**config.mk**
```make
export PLATFORM = ihp-sg13g2
export DESIGN_NAME = ram256_requester
export DESIGN_NICKNAME = d
export VERILOG_FILES = /design/src/rtl/ram256_requester.sv
export SDC_FILE = /design/constraint.sdc
export NUM_CORES = 1
export LEC_CHECK = 0
export BUFFER_PORTS_ARGS = -buffer_cell sg13g2_buf_2
export CORE_MARGIN = 30
export CORE_UTILIZATION = 45
export CTS_BUF_LIST = sg13g2_buf_2
export DETAILED_ROUTE_END_ITERATION = 10
export PLACE_DENSITY_LB_ADDON = 0.3
export SLEW_MARGIN = 15
export SYNTH_ARGS = -nofsm -noshare
export SYNTH_HDL_FRONTEND = slang
export SYNTH_SLANG_ARGS = --single-unit
```
**constraint.sdc**
```tcl
create_clock -name clk -period 2.3 [get_ports clk]
set_input_delay 0.115 -clock clk [delete_from_list [all_inputs] [get_ports clk]]
set_output_delay 0.115 -clock clk [all_outputs]
set_load 0.1 [all_outputs]
```
**src/rtl/ram256_requester.sv**
```systemverilog
// ram256_requester: 64-bit core request port onto a 256-bit line RAM, with an optional
// single-line write-through read buffer.
module ram256_requester #(
  parameter int LINE_BUF = 1
) (
  input  logic         clk,
  input  logic         rst_n,
  input  logic         req_valid,
  output logic         req_ready,
  input  logic [63:0]  req_addr,
  input  logic         req_wen,
  input  logic [63:0]  req_wdata,
  input  logic [7:0]   req_wmask,
  output logic         resp_valid,
  input  logic         resp_ready,
  output logic [63:0]  resp_rdata,
  input  logic         buf_flush,
  output logic         ram_en,
  output logic [63:0]  ram_addr,
  output logic [255:0] ram_wdata,
  output logic [31:0]  ram_wmask,
  output logic         ram_wen,
  input  logic [255:0] ram_rdata
);
  typedef enum logic [1:0] {IDLE, ACCESS, RESP} state_t;
  state_t state, nxt;
  logic [63:0] a_q, wdata_q, rdata_q;
  logic [7:0] wmask_q;
  logic wen_q;
  logic [255:0] buf_data, merged;
  logic [58:0] buf_tag;
  logic buf_valid;
  logic accept, hit, tag_match;
  logic [1:0] slot;
  logic [31:0] line_mask;
  assign slot = a_q[4:3];
  assign req_ready = state == IDLE;
  assign accept = req_valid && req_ready;
  assign hit = (LINE_BUF != 0) && buf_valid && !req_wen && buf_tag == req_addr[63:5];
  assign tag_match = buf_valid && buf_tag == a_q[63:5];
  assign line_mask = {24'b0, wmask_q} << {slot, 3'b000};
  assign ram_en = state == ACCESS;
  assign ram_wen = ram_en && wen_q;
  assign ram_wmask = ram_wen ? line_mask : '0;
  assign ram_addr = {5'b0, a_q[63:5]};
  assign ram_wdata = {4{wdata_q}};
  assign resp_valid = state == RESP;
  assign resp_rdata = rdata_q;
  always_comb begin
    nxt = state == IDLE   ? (accept ? (hit ? RESP : ACCESS) : IDLE) :
          state == ACCESS ? RESP :
          state == RESP   ? (resp_ready ? IDLE : RESP) : IDLE;
  end
  // write-through merge: only the enabled bytes of the written word replace buffered bytes
  always_comb begin
    merged = buf_data;
    for (int i = 0; i < 32; i++)
      if (line_mask[i]) merged[8*i +: 8] = ram_wdata[8*i +: 8];
  end
  always_ff @(posedge clk or negedge rst_n) begin
    if (!rst_n) state <= IDLE;
    else state <= nxt;
  end
  always_ff @(posedge clk or negedge rst_n) begin
    if (!rst_n) begin
      a_q <= '0;
      wen_q <= 1'b0;
      wdata_q <= '0;
      wmask_q <= '0;
      rdata_q <= '0;
      buf_data <= '0;
      buf_tag <= '0;
      buf_valid <= 1'b0;
    end else begin
      if (accept) begin
        a_q <= req_addr;
        wen_q <= req_wen;
        wdata_q <= req_wdata;
        wmask_q <= req_wmask;
        if (hit) rdata_q <= buf_data[{req_addr[4:3], 6'b0} +: 64];
      end
      if (ram_en) begin
        rdata_q <= wen_q ? '0 : ram_rdata[{slot, 6'b0} +: 64];
        if (!wen_q && LINE_BUF != 0) begin
          buf_data <= ram_rdata;
          buf_tag <= a_q[63:5];
          buf_valid <= 1'b1;
        end else if (wen_q && tag_match) begin
          buf_data <= merged;
        end
      end
      // flush overrides a same-cycle fill or merge by dropping the valid bit
      if (buf_flush) buf_valid <= 1'b0;
    end
  end
endmodule

```
==> results of run 1 <==
power by group through the flow:
stage,registers (uW),logic (uW),clock network (uW)
6_report,20600,29000,4200
5_1_grt,21000,30300,4530
4_1_cts,20500,28400,4020
3_5_place_dp,20600,27200,0
3_3_place_gp,20500,27000,0
2_1_floorplan,23500,18700,0
path summary, 6_finish.rpt:
| kind | from | endpoint | slack (ns) |
|---|---|---|---|
| hold / removal | ram_rdata[73] | resp_rdata[9]$_DFFE_PN0P_ | 0.21 |
| min in group asynchronous | rst_n | buf_data[35]$_DFFE_PN0P_ | 0.27 |
| setup / recovery | buf_tag[29]$_DFFE_PN0P_ | resp_rdata[62]$_DFFE_PN0P_ | 0.21 |
| hold reg to reg | resp_rdata[48]$_DFFE_PN0P_ | resp_rdata[48]$_DFFE_PN0P_ | 0.32 |
| max in group asynchronous | rst_n | resp_rdata[55]$_DFFE_PN0P_ | 1.27 |
| setup reg to reg | buf_tag[29]$_DFFE_PN0P_ | resp_rdata[62]$_DFFE_PN0P_ | 0.21 |
synth_stat cells (all sizes together):
master  number
or2          1
nand2      274
a22oi       66
a221oi       5
dfrbpq     516
inv         90
and2        81
nor3        36
o21ai      271
nor2         9
nand2b      43
and3        17
buf        653
nand4      333
nand3b       2
mux4       128
nand3      261
mux2       243
nor4        19
tielo        1
and4         1
nor2b      287
xnor2       64
or4          3
xor2        13
state kept, by name (all words and copies together), names as in the netlist:
name / cells
buf_tag: 59
wen_q: 1
a_q: 61
wmask_q: 8
resp_rdata: 64
buf_valid: 1
wdata_q: 64
state: 2
buf_data: 256
worst max-delay path, cell delays in order, from the launching register on:
cell and delay (ns):
dfrbpq_1 0.25, xnor2_1 0.12, nand4_1 0.22, nor4_2 0.16
nand4_1 0.23, o21ai_1 0.27, buf_8 0.17, buf_1 0.15
buf_2 0.20, mux2_1 0.20
cell families after synthesis:
family / Yosys count / share of synthesized area [%]
AOI/OAI and AO/OA: 342 / 5.47
xor gates and xnor gates: 77 / 1.88
buffers and inverters: 743 / 13.1
DFF: 516 / 42.6
muxes: 371 / 15.6
other: 1 / 0.0122
and+or+nand+nor: 1367 / 21.4
repair_timing:
item | in CTS | in global routing
pin swaps | 0 | 2
hold buffers | 805 | 1
gates resized for setup | 26 | 15
setup buffers | 1 | 3
setup endpoints to repair | 29 | 32
hold endpoints to repair | 483 | 1
cell type report:
class | count | area, sq um | share of cell area [%]
inverters | 90 | 506 | 0.628
tie cells | 5 | 36.3 | 0.0450
clock inverters | 50 | 288 | 0.358
multi-input cells | 2157 | 26500 | 32.9
diodes | 1 | 5.44 | 0.00675
clock buffers | 177 | 1610 | 1.99
flip-flops and latches | 516 | 25300 | 31.3
repair buffers | 2202 | 26400 | 32.8
metal layers:
layer / GRT usage, % / share of wire [%] / up-vias
Metal1: - / - / 15825
Metal2: 35.3 / 50 / 16594
Metal3: 21.6 / 43 / 1659
Metal4: 1.19 / 6.8 / 31
Metal5: 0 / 0.080 / -
through the flow:
step / area [sq um] / hold slack, ns / utilization [%] / setup TNS [ns]
floorplan: 59400 / 0.171 / - / -0.0262
global placement: 65400 / 0.256 / 49.6 / 0
detailed placement: 65400 / 0.252 / 49.6 / 0
CTS: 80500 / 0.0633 / 61.2 / 0
global route: 80600 / 0.00483 / 61.2 / -0.00816
finish: 80700 / 0.207 / 61.2 / 0
==> flow_summary.ini, run 1 <==
[power]
switching_share_pct = 46.1
p_switching_uw = 24800
irDropWorstVdd_mv = 12.7
seqPwrFrac_pct = 38.3
leakage_uw = 3.97
pwr-share-comb_pct = 53.9
p_clk_share_pct = 7.8
p_int_uw = 29000
power.density_mw_per_mm2 = 667
power_uw = 53800

[synthesis]
yosys_warnings = 1
synth_top_area_cell = dfrbpq_1
yosys-top-cells-area = dfrbpq_1 43%, mux4_1 8.2%, mux2_1 7.4%
syn_inst = 3417
synth_area_per_cell_sq_um = 17.4
ys_ff_latch = 516
synth_cell_type_count = 32
syn_area_sq_mm = 0.0594
seq_area_frac_synth_pct = 42.6
synth_top_area_share_pct = 42.6

[layout]
stdcell_count = 5198
nFillCells = 6286
drive_gt1_share_pct = 21.6
area_delta_synth_final_pct = 35.8
layout_common_cells = 1012 x buf_2, 806 x dlygate4sd3_1, 513 x dfrbpq_1, 496 x buf_1, 333 x nand4_1
final_common_cell = buf_2
nNetsFinal = 5545

[floorplanning]
rows = 96
design.core.area_sq_mm = 0.132
fp.dieW_um = 423
die_h_um = 423
initial_utilization_pct = 45.1
die_area_sq_mm = 0.179
io_pins = 818
nWellTaps = 0

[route]
dr.pass1.iters = 5
routed-wl-metal3_um = 86700
wl_metal2_um = 103000
viasPerCell = 6.56
vias = 34109
drt-total-wl_um = 203000
drt_iter0_drc = 2482
wl_metal4_um = 13900
drc = 0
detail_route.wl_per_cell_um = 39.1
final_antenna_net_count = 0

[worst_setup_path]
worst_r2r_path_depth = 9
cp.required_ns = 2.89
cp_data_arrival_time_ns = 2.68
crit_type = reg -> reg
start_kind = flop
worstPathMaxFanout = 8
critPathCaptureType = flop

[timing]
setup_ws_ns = 0.212
finalHoldViolCount = 0
setup_violations = 0
min_period_ns = 2.09
fin_skew_ns = 0.0758
maxSlewViolCount = 0
tightest_slew_ns = 0.512
drv_fanout = 1
max_freq_mhz = 479
max_slew_margin_pct = 79.6
fin_crit_sh_pct = 90.8

[run_status]
violations = fanout limit
outcome = finished with violations

[clock_tree]
clock_sinks = 516
cts_max_level = 5
clock_latency_ns = 0.77
clk_pin_slew_worst_paths_ns = 0.06
root_buffer = buf_2
clockBufferDepth = 4
cts_tree = built
cts_buffers = 175

[worst_hold_path]
min_path_type = in -> reg
hold-path-cell-count = 6

[grt]
grt-ovfl-total = 0
grt.total_usage_pct = 14.2
grt_pass1_vias = 33953
grt_pass1_wl_um = 286000
antenna_found_initial = 0
grt_start_max_net_pins = 17

[place]
dpl.cell_count = 4160
place_ws_ns = 0.236
place_hpwl_um = 143000
gp_congestion = 0.621
numPortBuffers = 809

[flow_run]
maxCapViolations = 0
Power figures use the tool's default switching activity.
==> run 2, diff against run 1 <==
Settings changed: BUFFER_PORTS_ARGS -buffer_cell sg13g2_buf_2 to -buffer_cell sg13g2_buf_1, REMOVE_ABC_BUFFERS set to 1.
==> run 2 against run 1 <==
The flow still finishes with violations (fanout limit). Total power down 1.8%. Highest routed layer unchanged. Utilization down 1.6 points. First-iteration DRC count up 18%. Die area unchanged. Critical path depth up 1. Largest power group unchanged. Clock skew down 0.014 ns. Cell count about the same. Via count up 1.4%.
==> flow_summary.ini, run 2 (synthesized netlist as in run 1, its figures left out) <==
[layout]
largest_reg_flops = 256
nNetsFinal = 5541
multiInputGateArea_sq_mm = 0.0265
area_delta_synth_final_pct = 32.2
regMostFlops = buf_data
drive_gt1_share_pct = 6.98
layout_common_cells = 1268 x buf_1, 785 x dlygate4sd3_1, 513 x dfrbpq_1, 333 x nand4_1, 287 x nor2b_1
regArea_sq_mm = 0.0253
nFillCells = 6464
n_antenna_cell = 0
final_common_cell = buf_1
final_util_pct = 59.6

[floorplanning]
die_h_um = 423
io_pins = 818
fp.dieW_um = 423
design.core.area_sq_mm = 0.132
die_area_sq_mm = 0.179
nWellTaps = 0
rows = 96
initial_utilization_pct = 45.1

[grt]
grtUsagemetal4_pct = 1.20
grt_use_metal2_pct = 34.3
grt.busiest_layer = Metal2
grt_pass1_wl_um = 285000
antenna_found_initial = 2
grt_pass1_vias = 33974
grt_start_max_net_pins = 17
grt.metal3_usage_pct = 22.3
grt.total_usage_pct = 14.1
grt-ovfl-total = 0

[worst_setup_path]
critPathMostFrequentCell = buf_2
start_kind = flop
crit_chain = xnor2_1, nand4_1, nor3_2, buf_2, buf_2, buf_1, nand4_1, buf_2, o21ai_1, nand3_1
critPathCaptureType = flop
slowest_stage = nand4_1
cp_data_arrival_time_ns = 2.79
crit_family = buffers and inverters
critPathMaxStageDelay_ns = 0.29
critPathLaunch = a_q[43]$_DFFE_PN0P_
r2r-start = a_q[43]$_DFFE_PN0P_
crit_type = reg -> reg
worstPathMaxFanout = 8
cp.buffers_inverters = 4
cp.required_ns = 2.86

[timing]
max_freq_mhz = 449
min_period_ns = 2.23
drv_fanout = 1
maxSlewViolCount = 0
fin_crit_sh_pct = 96.9
fin_skew_ns = 0.0615
finalHoldWorstSlack_ns = 0.151
finalHoldViolCount = 0
setup_violations = 0
max_slew_margin_pct = 78.8
tightest_slew_ns = 0.532

[clock_tree]
clock_sinks = 516
clock_latency_ns = 0.73
clockBufferDepth = 4
cts_buffers = 178
root_buffer = buf_2
cts_tree = built
clk_pin_slew_worst_paths_ns = 0.06
cts_max_level = 5

[power]
power.density_mw_per_mm2 = 673
leakage_uw = 4.01
irDropWorstVdd_mv = 24.2

[run_status]
outcome = finished with violations
violations = fanout limit

[route]
wl_metal4_um = 15300
final_antenna_net_count = 0
drc = 0
drt_iter0_drc = 2940
wl_metal2_um = 99600
dr.pass1.iters = 5
drt-total-wl_um = 205000
viasPerCell = 6.65
detail_route.wl_per_cell_um = 39.4
vias = 34585
routed-wl-metal3_um = 89900

[place]
place_hpwl_um = 144000
gp_congestion = 0.630
numPortBuffers = 809

[flow_run]
maxCapViolations = 0

[worst_hold_path]
min_path_type = in -> reg
hold_start = ram_rdata[50]
==> run 2: changes by cell type in the layout (fill, tap and decap cells not counted), sizes merged <==
| cell | before | now |
|---|---|---|
| antennanp | 1 | 0 |
| inv | 140 | 148 |
| dlygate4sd3 | 806 | 785 |
| buf | 1573 | 1589 |
==> run 2: final cells by class <==
type                            count  share of cell area (%)
Multi-Input combinational cell   2157                    33.7
Sequential cell                   516                    32.2
Timing Repair Buffer             2195                    30.9
Clock buffer                      179                    2.07
Inverter                           90                   0.645
Clock inverter                     58                   0.439
Tie cell                            5                  0.0462
==> run 2: metal layers <==
layer | part of all wire (%) | vias to the layer above
Metal5 | 0.11 | -
Metal2 | 49 | 16706
Metal1 | - | 15851
Metal4 | 7.5 | 42
Metal3 | 44 | 1986
==> run 2: stage by stage <==
step | power (uW) | instance area (sq um) | cells | TNS [ns] | setup slack [ns]
5_1_grt | 54700 | 78500 | 5200 | -0.00552 | -0.00552
2_1_floorplan | 42600 | 52200 | 2768 | -4938.12 | -12.93
6_report | 52900 | 78500 | 5200 | 0 | 0.0714
3_3_place_gp | 46700 | 63600 | 4175 | 0 | 0.281
4_1_cts | 51800 | 78200 | 5187 | 0 | 0.00665
3_5_place_dp | 46900 | 63600 | 4175 | 0 | 0.264
==> run 2: what timing repair did <==
| action | CTS | global route |
|---|---|---|
| hold buffers | 773 | 12 |
| pin swaps | 0 | 1 |
| setup buffers | 2 | 1 |
| setup endpoints to repair | 32 | 33 |
| resized for setup | 11 | 16 |
| endpoints found under the hold margin | 456 | 12 |
==> run 2: final timing paths <==
| path | endpoint | slack [ns] | depth (start not counted) |
|---|---|---|---|
| max | buf_data[150]$_DFFE_PN0P_ | 0.07 | 10 |
| min | buf_data[50]$_DFFE_PN0P_ | 0.15 | 4 |
| max reg2reg | buf_data[150]$_DFFE_PN0P_ | 0.07 | 10 |
| min reg2reg | buf_tag[1]$_DFFE_PN0P_ | 0.31 | 1 |
| max in group asynchronous | resp_rdata[47]$_DFFE_PN0P_ | 1.25 | 6 |
| min in group asynchronous | resp_rdata[52]$_DFFE_PN0P_ | 0.28 | 3 |
==> run 2: worst register-to-register path, stage by stage (launching register included) <==
cell and delay, ns:
dfrbpq_1 0.27, xnor2_1 0.17, nand4_1 0.29, nor3_2 0.18
buf_2 0.21, buf_2 0.17, buf_1 0.20, nand4_1 0.16
buf_2 0.19, o21ai_1 0.16, nand3_1 0.12
==> run 2: report_power, final <==
group	internal [uW]	switching, uW	total, uW
Sequential	18200	2440	20600
Clock	1630	2620	4250
Combinational	8240	19800	28000
Total	28000	24800	52900
==> run 3, diff against run 2 <==
Settings changed: CORE_UTILIZATION 45 to 55, CTS_CLUSTER_DIAMETER set to 120, SETUP_SLACK_MARGIN set to 0.1.
==> run 3 against run 2 <==
The flow still finishes with violations (fanout limit). Clock skew decreased by 0.0012 ns. Wire length increased by 8.4%. Hold slack got worse by 0.027 ns. Total power decreased by 0.56%. Utilization increased by 13 points. Critical path depth decreased by 1. Clock power decreased by 27%. Largest cell class unchanged. Maximum frequency increased by 1.1%. Design area decreased by 1.5%. Critical endpoint is now buf_data[169]$_DFFE_PN0P_.
==> flow_summary.ini, run 3 (synthesized netlist as in run 1, its figures left out) <==
[floorplanning]
initial_utilization_pct = 55.7
rows = 86
nWellTaps = 0
die_area_sq_mm = 0.151
die_h_um = 389
design.core.area_sq_mm = 0.107
fp.dieW_um = 389
io_pins = 818

[route]
drt-total-wl_um = 222000
dr.pass1.iters = 5
detail_route.wl_per_cell_um = 43.9
viasPerCell = 7.32
drt_iter0_drc = 3940
drc = 0
vias = 37036
final_antenna_net_count = 0

[worst_setup_path]
r2r-start = a_q[59]$_DFFE_PN0P_
critPathCaptureType = flop
start_kind = flop
worstSetupPathDepth = 9
cp_data_arrival_time_ns = 2.77
critPathMaxStageDelay_ns = 0.28
crit_chain = xnor2_1, nand4_1, nor4_1, and3_2, buf_8, buf_1, buf_1, nand4_1, nand3_1
worst_r2r_path_depth = 9
critPathLaunch = a_q[59]$_DFFE_PN0P_
crit_type = reg -> reg
worstPathMaxFanout = 8
cp.required_ns = 2.86
rrSetupSlack_ns = 0.1
slowest_stage = dfrbpq_1
r2r-end = buf_data[169]$_DFFE_PN0P_
cp.buffers_inverters = 3
endpoint = buf_data[169]$_DFFE_PN0P_
crit_family = simple AND/OR/NAND/NOR gates

[grt]
grt.total_usage_pct = 17.3
grt_use_metal2_pct = 42.9
grt_start_max_net_pins = 17
grt_pass1_wl_um = 292000
grtUsagemetal4_pct = 2.41
grt.busiest_layer = Metal2
grt_pass1_vias = 33730
grt-ovfl-total = 0
grt.metal3_usage_pct = 25.8
antenna_found_initial = 1

[power]
power.density_mw_per_mm2 = 680
irDropWorstVdd_mv = 21.7
leakage_uw = 2.59
power_uw = 52600

[layout]
largest_reg_flops = 256
fin_area_sq_mm = 0.0773
area_delta_synth_final_pct = 30.2
layout_common_cells = 1282 x buf_1, 788 x dlygate4sd3_1, 513 x dfrbpq_1, 333 x nand4_1, 287 x nor2b_1
nNetsFinal = 5444
regMostFlops = buf_data
final_common_cell = buf_1
drive_gt1_share_pct = 5.06
n_antenna_cell = 0
final_util_pct = 72.5

[clock_tree]
cts_tree = built
clockBufferDepth = 3
cts_max_level = 4
root_buffer = buf_2
cts_buffers = 82
clk_pin_slew_worst_paths_ns = 0.10
clock_sinks = 516
clock_latency_ns = 0.71

[place]
placed_cell_area_sq_mm = 0.0631
numPortBuffers = 809
gp_congestion = 0.646
place_hpwl_um = 142000

[timing]
min_period_ns = 2.20
finalHoldWorstSlack_ns = 0.124
tightest_slew_ns = 0.506
rsz0062_at_grt = true
max_slew_margin_pct = 79.8
fin_skew_ns = 0.0602
fin_crit_sh_pct = 95.8
setup_violations = 0
maxSlewViolCount = 0
drv_fanout = 1
finalHoldViolCount = 0
max_freq_mhz = 454
setup-tns-final_ns = 0

[worst_hold_path]
hold-path-cell-count = 5
min_path_type = in -> reg

[run_status]
violations = fanout limit
outcome = finished with violations

[flow_run]
maxCapViolations = 0
run 3: through the flow:
stage / instances / setup WS (ns)
floorplan: 2768 / -12.93
global placement: 4156 / 0.237
detailed placement: 4157 / 0.187
CTS: 4970 / 0.111
global route: 5062 / 0.00891
finish: 5062 / 0.0956
run 3: area by class of cell:
class	count	area [sq um]
Tie cell	5	36.3
Clock buffer	97	880
Clock inverter	3	18.1
Sequential cell	516	25300
Fill cell	4151	29400
Inverter	90	506
Timing Repair Buffer	2194	24100
Multi-Input combinational cell	2157	26500
run 3: repair_timing:
action / in CTS / in global routing
endpoints found under the setup margin: 32 / 242
endpoints found under the hold margin: 487 / 76
hold buffers: 712 / 76
gates resized for setup: 23 / 26
setup buffers: 1 / 16
pin swaps: 1 / 10
run 3: power breakdown:
part | switching [uW] | internal (uW)
registers | 2730 | 18000
clock network | 2250 | 847
logic | 20400 | 8280
run 3: worst register-to-register path: stages (launching register included):
cell and delay (ns):
dfrbpq_1 0.28, xnor2_1 0.21, nand4_1 0.20, nor4_1 0.22, and3_2 0.28, buf_8 0.14
buf_1 0.19, buf_1 0.21, nand4_1 0.23, nand3_1 0.12
run 3: worst min-delay path by stage:
stage                         startpoint                         end  slack (ns)
final                        req_addr[3]  resp_rdata[52]$_DFFE_PN0P_        0.12
after global routing       ram_rdata[80]    buf_data[80]$_DFFE_PN0P_        0.02
after CTS                 ram_rdata[123]   buf_data[123]$_DFFE_PN0P_      0.0005
after detailed placement       buf_flush       buf_valid$_DFFE_PN0P_        0.24
after global placement         buf_flush       buf_valid$_DFFE_PN0P_        0.23
after floorplan                buf_flush       buf_valid$_DFFE_PN0P_        0.17
run 3: layer usage:
| layer | wire length, um | part of all wire (%) |
|---|---|---|
| Metal5 | 1100 | 0.49 |
| Metal2 | 102000 | 46 |
| Metal4 | 28300 | 13 |
| Metal3 | 90800 | 41 |
